## src/rtl/mac_mv_seq_pkg.sv

```systemverilog
// Shared types and widths for the matrix-vector MAC sequencer.
package mac_mv_seq_pkg;

    typedef enum logic [2:0] {
        IDLE  = 3'd0,
        CLEAR = 3'd1,
        MAC   = 3'd2,
        WRITE = 3'd3,
        DONE  = 3'd4
    } state_t;

    localparam int OP_W  = 8;
    localparam int ACC_W = 19;
    localparam int N_MAX = 8;

endpackage

```

## src/rtl/mac_mv_seq_mac.sv

```systemverilog
// 8x8 unsigned multiply-accumulate unit with synchronous clear.
module mac_mv_seq_mac
    import mac_mv_seq_pkg::*;
(
    input  logic [OP_W-1:0]  inA,
    input  logic [OP_W-1:0]  inB,
    input  logic             macc_clear,
    input  logic             clk,
    output logic [ACC_W-1:0] out
);

    logic [2*OP_W-1:0] prod;

    assign prod = inA * inB;

    always_ff @(posedge clk) begin
        if (macc_clear) begin
            out <= '0;
        end else begin
            out <= out + {{(ACC_W-2*OP_W){1'b0}}, prod};
        end
    end

endmodule

```

## src/rtl/mac_mv_seq.sv

```systemverilog
// Sequencer computing y = A*x one row per clear/accumulate pass of the MAC.
//
// state | meaning
// IDLE  | waiting for start, MAC held cleared
// CLEAR | zero accumulator, present first operand addresses of the row
// MAC   | accumulate one product per cycle for N cycles, prefetching next
// WRITE | store row sum to result memory
// DONE  | one-cycle completion pulse
module mac_mv_seq
    import mac_mv_seq_pkg::*;
#(
    parameter int N  = 8,
    parameter int M  = 8,
    parameter int AW = (M * N > 1) ? $clog2(M * N) : 1,
    parameter int XW = (N > 1) ? $clog2(N) : 1,
    parameter int RW = (M > 1) ? $clog2(M) : 1
) (
    input  logic             clk,
    input  logic             reset,
    input  logic             start,
    output logic             busy,
    output logic             done,
    output logic [AW-1:0]    a_addr,
    input  logic [OP_W-1:0]  a_data,
    output logic [XW-1:0]    x_addr,
    input  logic [OP_W-1:0]  x_data,
    output logic             res_we,
    output logic [RW-1:0]    res_addr,
    output logic [ACC_W-1:0] res_data
);

    localparam logic [XW-1:0] LAST_K   = XW'(N - 1);
    localparam logic [RW-1:0] LAST_ROW = RW'(M - 1);
    localparam logic [AW-1:0] ROW_STEP = AW'(N);

    state_t          state;
    logic [RW-1:0]   row;
    logic [XW-1:0]   k;
    logic [XW-1:0]   f;
    logic [AW-1:0]   row_base;

    logic             mac_clear;
    logic [OP_W-1:0]  mac_a;
    logic [OP_W-1:0]  mac_b;
    logic [ACC_W-1:0] mac_out;

    always_ff @(posedge clk) begin
        if (reset) begin
            state    <= IDLE;
            row      <= '0;
            k        <= '0;
            f        <= '0;
            row_base <= '0;
            a_addr   <= '0;
            busy     <= 1'b0;
            done     <= 1'b0;
            res_we   <= 1'b0;
            res_addr <= '0;
        end else begin
            case (state)
                IDLE: begin
                    if (start) begin
                        state    <= CLEAR;
                        busy     <= 1'b1;
                        row      <= '0;
                        row_base <= '0;
                        a_addr   <= '0;
                        f        <= '0;
                        k        <= '0;
                    end
                end
                CLEAR: begin
                    state <= MAC;
                    if (f != LAST_K) begin
                        f      <= f + XW'(1);
                        a_addr <= a_addr + AW'(1);
                    end
                end
                MAC: begin
                    // fetch index runs one ahead of k and parks on the last column
                    if (f != LAST_K) begin
                        f      <= f + XW'(1);
                        a_addr <= a_addr + AW'(1);
                    end
                    if (k == LAST_K) begin
                        state    <= WRITE;
                        k        <= '0;
                        res_we   <= 1'b1;
                        res_addr <= row;
                    end else begin
                        k <= k + XW'(1);
                    end
                end
                WRITE: begin
                    res_we <= 1'b0;
                    if (row == LAST_ROW) begin
                        state <= DONE;
                        done  <= 1'b1;
                        row   <= '0;
                    end else begin
                        state    <= CLEAR;
                        row      <= row + RW'(1);
                        row_base <= row_base + ROW_STEP;
                        a_addr   <= row_base + ROW_STEP;
                        f        <= '0;
                    end
                end
                DONE: begin
                    state    <= IDLE;
                    done     <= 1'b0;
                    busy     <= 1'b0;
                    row_base <= '0;
                    a_addr   <= '0;
                    f        <= '0;
                end
                default: state <= IDLE;
            endcase
        end
    end

    assign x_addr = f;

    // Clear is held outside active rows so a fresh start always sees a zero accumulator.
    assign mac_clear = reset || (state == IDLE) || (state == CLEAR) || (state == DONE);
    assign mac_a     = (state == MAC) ? a_data : '0;
    assign mac_b     = (state == MAC) ? x_data : '0;
    assign res_data  = res_we ? mac_out : '0;

    mac_mv_seq_mac u_mac (
        .inA        (mac_a),
        .inB        (mac_b),
        .macc_clear (mac_clear),
        .clk        (clk),
        .out        (mac_out)
    );

endmodule

```

## config.mk

```make
export PLATFORM = asap7
export DESIGN_NAME = mac_mv_seq
export DESIGN_NICKNAME = d
export VERILOG_FILES = /design/src/rtl/mac_mv_seq_pkg.sv /design/src/rtl/mac_mv_seq_mac.sv /design/src/rtl/mac_mv_seq.sv
export SDC_FILE = /design/constraint.sdc
export NUM_CORES = 1
export LEC_CHECK = 0
export BUFFER_PORTS_ARGS = -buffer_cell BUFx2_ASAP7_75t_R
export CAP_MARGIN = 15
export CORE_MARGIN = 1
export CORE_UTILIZATION = 30
export CORNER = TC
export CTS_CLUSTER_DIAMETER = 10
export CTS_CLUSTER_SIZE = 10
export DETAILED_ROUTE_END_ITERATION = 6
export GPL_ROUTABILITY_DRIVEN = 0
export RECOVER_POWER = 25
export SLEW_MARGIN = 20
export SYNTH_ARGS = -nofsm -noshare
export SYNTH_HDL_FRONTEND = slang
export SYNTH_SLANG_ARGS = --single-unit
```

## constraint.sdc

```tcl
# times in ps, capacitances in fF
create_clock -name clk -period 760 [get_ports clk]
set_clock_uncertainty 20 [all_clocks]
set_input_delay 114 -clock clk [delete_from_list [all_inputs] [get_ports clk]]
set_output_delay 114 -clock clk [all_outputs]
set_load 10 [all_outputs]
```

==> metrics.csv, run 1 <==
metric,value,unit
fin_ws,27.5,ps
path_delay_family,simple AND/OR/NAND/NOR gates,
p_int,0.201,mW
grt_pass1_vias,5394,
ant_nets,0,
pwr-share-clk,15.9,%
crit_path_start_kind,flop,
ys_warn_count,1,
syn_inst,669,
final-seq-area,13.4,um2
m3_length,832,um
port_buffers,52,
fillerInstances,1236,
power_frac_comb,58.6,%
crit_slowest_cell,FAx1,
period_minus_slack,733,ps
relSlewSlack,27.8,%
seq_area_frac_synth,17.2,%
clockBufferDepth,2,
crit_chain,INVx3 > BUFx3 > AND3x4 > NAND2x2 > FAx1 > BUFx6f > NOR2x1 > OA31x2 > OR4x1 > OA211x2 > AND3x4 > FAx1 > INVx1 > FAx1 > MAJx2 > OA211x2 > OA31x2 > OR4x1 > NAND2x1 > OA21x2 > XNOR2x2 > AND2x2,
rows,59,
detail_route.wl_per_cell,1.93,um
netlist.area_leader.share,17.2,%
netlist_top_cells_area,"DFFHQNx1 17%, FAx1 12%, XNOR2x2 7.8%, AND3x1 5.9%, AND2x2 5.7%",
worstPathRequired,799,ps
async_flop_share,0,%
finalPower,0.348,mW
areaGrowthSynthToFinish,13.9,%
timing.final.hold_violations,0,
cts_tree,done,
min_period_over_period,96.4,%
clkLatencyLatePin,62,ps
dr.first_iter.drc_count,111,
crit_top_cell,FAx1,
grt_use_total,6.22,%
drt-vias-per-instance,6.78,
cts_root_buf,BUFx4,
cp-end-kind,flop,
final_util,34.7,%
finalHoldWorstSlack,46.7,ps
routed_wl,1.66,mm
leakage,88.9,nW
cts_made_buffers,5,
initial_utilization,30.4,%
synth_fp_nets,733,
nets,806,
dr_wl_m4,112,um
pwr-share-seq,25.5,%
postCtsHoldBufs,0,
place_ws,-8.74,ps
grt_pass1_wl,2.63,mm
maxCapViolCount,0,
multi_input_area,58.5,um2
setup_tns,0,ps
drive_gt1_share,39.7,%
dr.pass1.iters,4,
top_layer_used,M5,
slowest_delay,66,ps
worstSetupPathType,flop to flop,
switchingPower,0.147,mW
grt_max_degree,26,
ios,53,
fp.dieW,18.1,um
clk_pin_slew,32,ps
max_freq,1370,MHz
pwr_density_cell,3920,nW/um2
syn_area,78.0,um2
setup_viol,0,
cp_data_arrival_time,772,ps
ir_drop,0.00164,V
synthFlopType,DFFHQNx1,
m2Wirelength,669,um
die_h,18.1,um
n_antenna_cell,0,
die_area,329,um2
swShare,42.2,%
synth_area_per_cell,0.117,um2
vias,5837,
overflow,0,
synth.distinct_cells,36,
htreeDepth,2,
core,256,um2
hold_path.class,flop to flop,
synth_top_area_cell,DFFHQNx1,
worstPathMaxFanout,9,
outcome,completed,
slew_violations,0,
dpl.hpwl,1.33,mm
worstMarginPinSlew,231,ps
critPathBufInv,4,
clock_sinks,46,
drc,0,
synth_seq_cells,46,
power groups by stage:
stage | sequential [mW] | clock (mW) | combinational (mW)
finish | 0.0887 | 0.0555 | 0.204
global route | 0.0892 | 0.0587 | 0.214
CTS | 0.0887 | 0.0568 | 0.196
detailed placement | 0.0921 | 0 | 0.196
global placement | 0.0920 | 0 | 0.195
floorplan | 0.0904 | 0 | 0.173
cell usage after synthesis (11+ instances only):
library cell and n:
FAx1 45, OR4x1 11, BUFx2 28, OR2x2 12, XOR2x2 15, OA21x2 25, NOR2x1 44, AND4x1 12
NAND2x1 44, DFFHQNx1 46, MAJx2 14, OAI21x1 11, AND3x1 53, INVx1 93, AOI21x1 13, XNOR2x2 38
AO21x1 30, OR3x1 24, AND2x2 51
kinds of logic after synthesis:
family,synth area share [%]
DFF,17.2
buffers and inverters,8.65
xor gates and xnor gates,11.3
and+or+nand+nor,31.7
AOI/OAI and AO/OA,17.0
adders and majority gates,14.1
area by class of cell:
type	count	share of cell area [%]
multi-input combinational	496	65.8
sequential	46	15.1
timing repair buffer	99	9.25
inverter	94	4.66
tap	118	3.87
clock buffer	6	1.07
clock inverter	2	0.246
worst paths after layout:
check / end / from / cells past startpoint / slack [ps]
worst min-delay path: done / done / 2 / 47
worst min register to register: done / done / 2 / 47
worst max register to register: u_mac.out[17] / state[1] / 22 / 27
worst max-delay path: u_mac.out[17] / state[1] / 22 / 27
worst min-delay path: stages, from the launching register on:
cell      delay, ps
DFFHQNx1         56
AO21x1           19
AOI21x1           9
layout by cell type (no fill, tap or decap), drive strengths merged, types with 10 or more instances in the layout:
| cell | n |
|---|---|
| DFFHQN | 46 |
| INV | 96 |
| OA211 | 10 |
| NOR2 | 44 |
| OA21 | 25 |
| XNOR2 | 40 |
| FA | 45 |
| XOR2 | 15 |
| NAND2 | 45 |
| AO21 | 30 |
| AND3 | 54 |
| AOI21 | 13 |
| OAI21 | 11 |
| OR3 | 24 |
| OR4 | 11 |
| OR2 | 12 |
| MAJ | 14 |
| AND4 | 12 |
| BUF | 105 |
| AND2 | 53 |
state kept, by name, summed over array words and instances, names as in the netlist:
register,cells
u_mac.out,19
a_addr,6
k,3
res_addr,3
row,3
row_base,3
state,3
x_addr,3
busy,1
done,1
res_we,1
metal layers:
| metal | vias up | track usage, % |
|---|---|---|
| M1 | 2253 | - |
| M2 | 3284 | 14.4 |
| M3 | 256 | 13.0 |
| M4 | 44 | 1.20 |
| M5 | 0 | 1.60 |
| M6 | 0 | 0 |
| M7 | - | 0 |
through the flow:
stage / cells / area (um2)
final: 861 / 88.9
after global routing: 861 / 88.9
after CTS: 842 / 87.0
after detailed placement: 834 / 85.8
after global placement: 834 / 85.8
after floorplan: 669 / 78.9
what timing repair did:
action,CTS,global route
setup buffers,0,15
resized for setup,0,3
setup endpoints to repair,0,2
Power figures use the tool's default switching activity.
==> run 2: changes to the inputs <==
--- a/config.mk
+++ b/config.mk
@@ -7,9 +7,10 @@
 export LEC_CHECK = 0
 export BUFFER_PORTS_ARGS = -buffer_cell BUFx2_ASAP7_75t_R
 export CAP_MARGIN = 15
-export CORE_MARGIN = 1
-export CORE_UTILIZATION = 30
+export CORE_MARGIN = 1.5
+export CORE_UTILIZATION = 35
 export CORNER = TC
+export CTS_BUF_LIST = BUFx16f_ASAP7_75t_R
 export CTS_CLUSTER_DIAMETER = 10
 export CTS_CLUSTER_SIZE = 10
 export DETAILED_ROUTE_END_ITERATION = 6
==> run 2 against run 1 <==
Sequential power is 2% higher. Via count is 0.99% higher. Register-to-register slack worse by 8 ps. First-iteration DRC count is 1.8% lower. Clock power is 52% higher. Combinational power is 2% higher. Wire length is 4.1% higher. Largest power group unchanged. Sequential share of layout area is 0.32 points lower. Critical path depth is 5 lower. Largest cell class unchanged. Power is 9.8% higher.
==> metrics.csv, run 2 (synthesis results as in run 1) <==
metric,value,unit
dpl.hpwl,1.38,mm
max_freq,1350,MHz
critPathBufInv,3,
mostFrequentLayoutCells,"93 x INVx1, 52 x BUFx2, 51 x BUFx3, 50 x AND2x2, 47 x AND3x1",
relSlewSlack,27.9,%
rows,54,
period_minus_slack,741,ps
worstSetupPathType,flop to flop,
fp.dieW,17.9,um
place_ws,-14.8,ps
ios,53,
clock_sinks,46,
core,217,um2
final-seq-area,13.4,um2
drive_gt1_share,41.2,%
timing.final.hold_violations,0,
port_buffers,52,
worstPathRequired,777,ps
cts_root_buf,BUFx16f,
top_register,u_mac.out,
dr.first_iter.drc_count,109,
setup_tns,0,ps
ff2ff_setup_slack,19,ps
holdPathStages,2,
min_from,k[2],
path_delay_family,adder cells,
dr.pass1.iters,3,
reg2regPathDepth,17,
crit_top_cell,FAx1,
cts_tree,done,
grt_pass1_wl,2.70,mm
timing.rr.start,state[1],
drt-vias-per-instance,6.84,
worstPathMaxFanout,6,
n_antenna_cell,0,
setup_viol,0,
areaGrowthSynthToFinish,16.4,%
min_period_over_period,97.5,%
final_common_cell,INVx1,
vias,5895,
postLayoutCellArea,90.8,um2
drc,0,
cp-end-kind,flop,
slew_violations,0,
nets,817,
initial_utilization,35.9,%
grt_max_degree,27,
rsz0062_at_grt,yes,
clk_pin_slew,14,ps
reg.largest.list,"u_mac.out x19, a_addr x6",
detail_route.wl_per_cell,2.01,um
fillerInstances,1126,
worst-path-stages,17,
overflow,0,
leakage,92.3,nW
die_area,322,um2
grt_pass1_vias,5431,
hold_path.class,flop to flop,
ant_nets,0,
maxCapViolCount,0,
critPathLaunch,state[1],
placed_cell_area,86.0,um2
cp_data_arrival_time,757,ps
multi_input_area,58.9,um2
crit_chain,INVx3 > AND2x6 > AND3x1 > FAx1 > INVx1 > FAx1 > FAx1 > FAx1 > BUFx3 > OR2x2 > MAJx2 > OA31x2 > MAJx2 > OR4x1 > OA211x2 > AND5x1 > OR4x1,
worstMarginPinSlew,231,ps
clkLatencyLatePin,43,ps
fin_ws,19.3,ps
ir_drop,0.00146,V
clockBufferDepth,2,
outcome,completed,
crit_path_start_kind,flop,
grt_use_total,6.40,%
largest_reg_flops,19,
slowest_delay,78,ps
routed_wl,1.73,mm
cts_made_buffers,5,
pwr_density_cell,4210,nW/um2
die_h,17.9,um
crit_slowest_cell,FAx1,
htreeDepth,2,
## run 2: cell types whose count changed in the layout (fill, tap and decap cells not counted), moves of 4 or more
cell / before / now
AND3x1: 51 / 47
BUFx16f: 0 / 5
BUFx3: 39 / 51
BUFx4: 5 / 0
## run 2: timing repair
action	CTS	global route
endpoints found under the setup margin	0	3
gates resized for setup	0	8
setup buffers	0	19
hold buffers	0	0
## run 2: layout make-up
class	count	share of cell area (%)
repair inverters	1	0.0642
clock inverters	3	0.626
clock buffers	5	1.77
flip-flops and latches	46	14.8
multi-input cells	497	64.9
well taps	108	3.47
inverters	94	4.56
repair buffers	108	9.89
## run 2: through the flow
stage / std cells / hold WS (ps) / util [%] / total power, mW
finish: 862 / 50.3 / 41.8 / 0.382
global route: 862 / 53.2 / 41.8 / 0.396
CTS: 838 / 50.4 / 40.6 / 0.370
detailed placement: 830 / 50.0 / 39.6 / 0.286
global placement: 830 / 50.0 / 39.6 / 0.285
floorplan: 669 / 44.3 / - / 0.264
## run 2: final timing paths
path | endpoint
worst max-delay path | u_mac.out[18]
worst max register to register | u_mac.out[18]
worst min register to register | k[2]
worst min-delay path | k[2]
## run 2: where the power goes
group,internal [mW],leakage (nW),switching (mW)
Clock,0.0487,3.02,0.0357
Combinational,0.0947,79.2,0.113
Sequential,0.0829,10.1,0.00741
Total,0.226,92.3,0.156
## run 2: worst reg2reg max path, delay by kind of cell, from the launching register on
kind                       cells  stage delay [ps]
adders and majority gates      6              324
and+or+nand+nor                6              179
buffers and inverters          3               74
AOI/OAI and AO/OA              2               70
DFF                            1               67
## run 2: routing by layer
metal / vias to the layer above / global-route usage (%) / routed length (um)
M2: 3318 / 15.0 / 702
M1: 2277 / - / -
M4: 46 / 1.38 / 117
M5: 0 / 1.37 / 41
M6: 0 / 0 / 0
M7: - / 0 / 0
M3: 254 / 13.1 / 868
==> run 3: changes to the inputs <==
--- a/config.mk
+++ b/config.mk
@@ -7,6 +7,7 @@
 export LEC_CHECK = 0
 export BUFFER_PORTS_ARGS = -buffer_cell BUFx2_ASAP7_75t_R
 export CAP_MARGIN = 15
+export CORE_ASPECT_RATIO = 1.75
 export CORE_MARGIN = 1.5
 export CORE_UTILIZATION = 35
 export CORNER = TC
==> run 3 against run 2 <==
Critical path depth is 4 higher. Die area rose by 1.1%. Largest power group unchanged. Global-route usage rose by 0.36 points. First-iteration DRC count decreased by 13%. Combinational power increased by 2%. Largest cell class unchanged. Wire length is 6.2% higher. Critical path type unchanged. Via count fell by 1.9%. Final area is 0.43% higher.
==> metrics.csv, run 3 (synthesis results as in run 1) <==
metric,value,unit
outcome,completed,
detail_route.wl_per_cell,2.05,um
max_freq,1360,MHz
cp-end-kind,flop,
grt_pass1_wl,2.79,mm
ios,53,
reg.largest.list,"u_mac.out x19, a_addr x6",
drive_gt1_share,40.6,%
relSlewSlack,27.1,%
largest_reg_flops,19,
dr_wl_m4,81,um
overflow,0,
instances_no_fill,895,
core,218,um2
grt_use_total,6.76,%
clk_pin_slew,14,ps
pwr_density_cell,4310,nW/um2
port_buffers,52,
grt_max_degree,30,
routed_wl,1.84,mm
cts_root_buf,BUFx16f,
postLayoutCellArea,91.2,um2
cp_data_arrival_time,753,ps
rsz0062_at_grt,yes,
final_common_cell,INVx1,
dr.pass1.iters,4,
m3_length,1.18,mm
finalPower,0.393,mW
min_period_over_period,96.9,%
n_antenna_cell,0,
crit_path_start_kind,flop,
period_minus_slack,736,ps
cts_tree,done,
ant_nets,0,
hold_path.class,flop to flop,
mostFrequentLayoutCells,"93 x INVx1, 53 x BUFx3, 52 x BUFx2, 51 x AND2x2, 49 x AND3x1",
crit_chain,INVx3 > BUFx3 > AND3x4 > NAND2x1 > FAx1 > NOR2x1 > OA31x2 > OR4x1 > OA211x2 > AND3x4 > FAx1 > INVx1 > FAx1 > MAJx2 > OA211x2 > OA31x2 > OR4x1 > NAND2x1 > OA21x2 > XNOR2x2 > AND2x2,
vias,5785,
dr.first_iter.drc_count,95,
finalHoldWorstSlack,47.1,ps
rows,72,
place_inst,866,
setup_tns,0,ps
drc,0,
dpl.hpwl,1.55,mm
worstPathMaxFanout,11,
grt_pass1_vias,5554,
clock_sinks,46,
leakage,91.2,nW
m2Wirelength,532,um
maxCapViolCount,0,
fin_ws,23.7,ps
clockBufferDepth,2,
die_h,22.8,um
timing.final.hold_violations,0,
ir_drop,0.00157,V
top_register,u_mac.out,
setup_viol,0,
slew_violations,0,
worstSetupPathType,flop to flop,
crit_slowest_cell,FAx1,
initial_utilization,35.7,%
areaGrowthSynthToFinish,16.9,%
fp.dieW,14.3,um
drt-vias-per-instance,6.46,
worstPathRequired,776,ps
crit_top_cell,FAx1,
clkLatencyLatePin,43,ps
place_ws,-7.05,ps
final_util,41.8,%
cts_made_buffers,5,
die_area,325,um2
worstMarginPinSlew,233,ps
slowest_delay,69,ps
htreeDepth,2,
placed_cell_area,86.9,um2
nets,814,
-- run 3: cell type report --
class                      instances  area (um2)
clock inverter                     2       0.262
inverter                          94        4.14
fill                            1146         127
tap                              144        4.20
clock buffer                       6        1.92
timing repair buffer             106        8.57
sequential                        46        13.4
multi-input combinational        497        58.7
-- run 3: what timing repair did --
action                     4_1_cts  5_1_grt
setup endpoints to repair        0        4
hold endpoints to repair         0        0
setup buffers                    0       19
gates resized for setup          0        4
hold buffers                     0        0
-- run 3: final timing paths --
check                                endpoint  slack [ps]  depth (start not counted)     start
worst max-delay path            u_mac.out[17]          24                         21  state[1]
worst min-delay path                     done          47                          2      done
worst max register to register  u_mac.out[17]          24                         21  state[1]
worst min register to register           done          47                          2      done
-- run 3: per-layer routing --
| layer | up-vias | share of wire [%] | global-route usage, % |
|---|---|---|---|
| M1 | 2270 | - | - |
| M2 | 3265 | 29 | 10.7 |
| M3 | 211 | 64 | 18.5 |
| M4 | 39 | 4.4 | 1.39 |
| M5 | 0 | 2.3 | 1.21 |
| M6 | 0 | 0 | 0 |
| M7 | - | 0 | 0 |
-- run 3: power by group --
| group | total [mW] | switching [mW] | internal, mW |
|---|---|---|---|
| Clock | 0.0911 | 0.0344 | 0.0567 |
| Sequential | 0.0902 | 0.00725 | 0.0830 |
| Combinational | 0.212 | 0.115 | 0.0964 |
| Total | 0.393 | 0.157 | 0.236 |
-- run 3: critical path: cells and delay by family, from the launching register on --
kind / cells / cell delay [ps]
xor gates and xnor gates: 1 / 33
and+or+nand+nor: 8 / 201
AOI/OAI and AO/OA: 5 / 161
buffers and inverters: 3 / 73
adders and majority gates: 4 / 179
DFF: 1 / 59
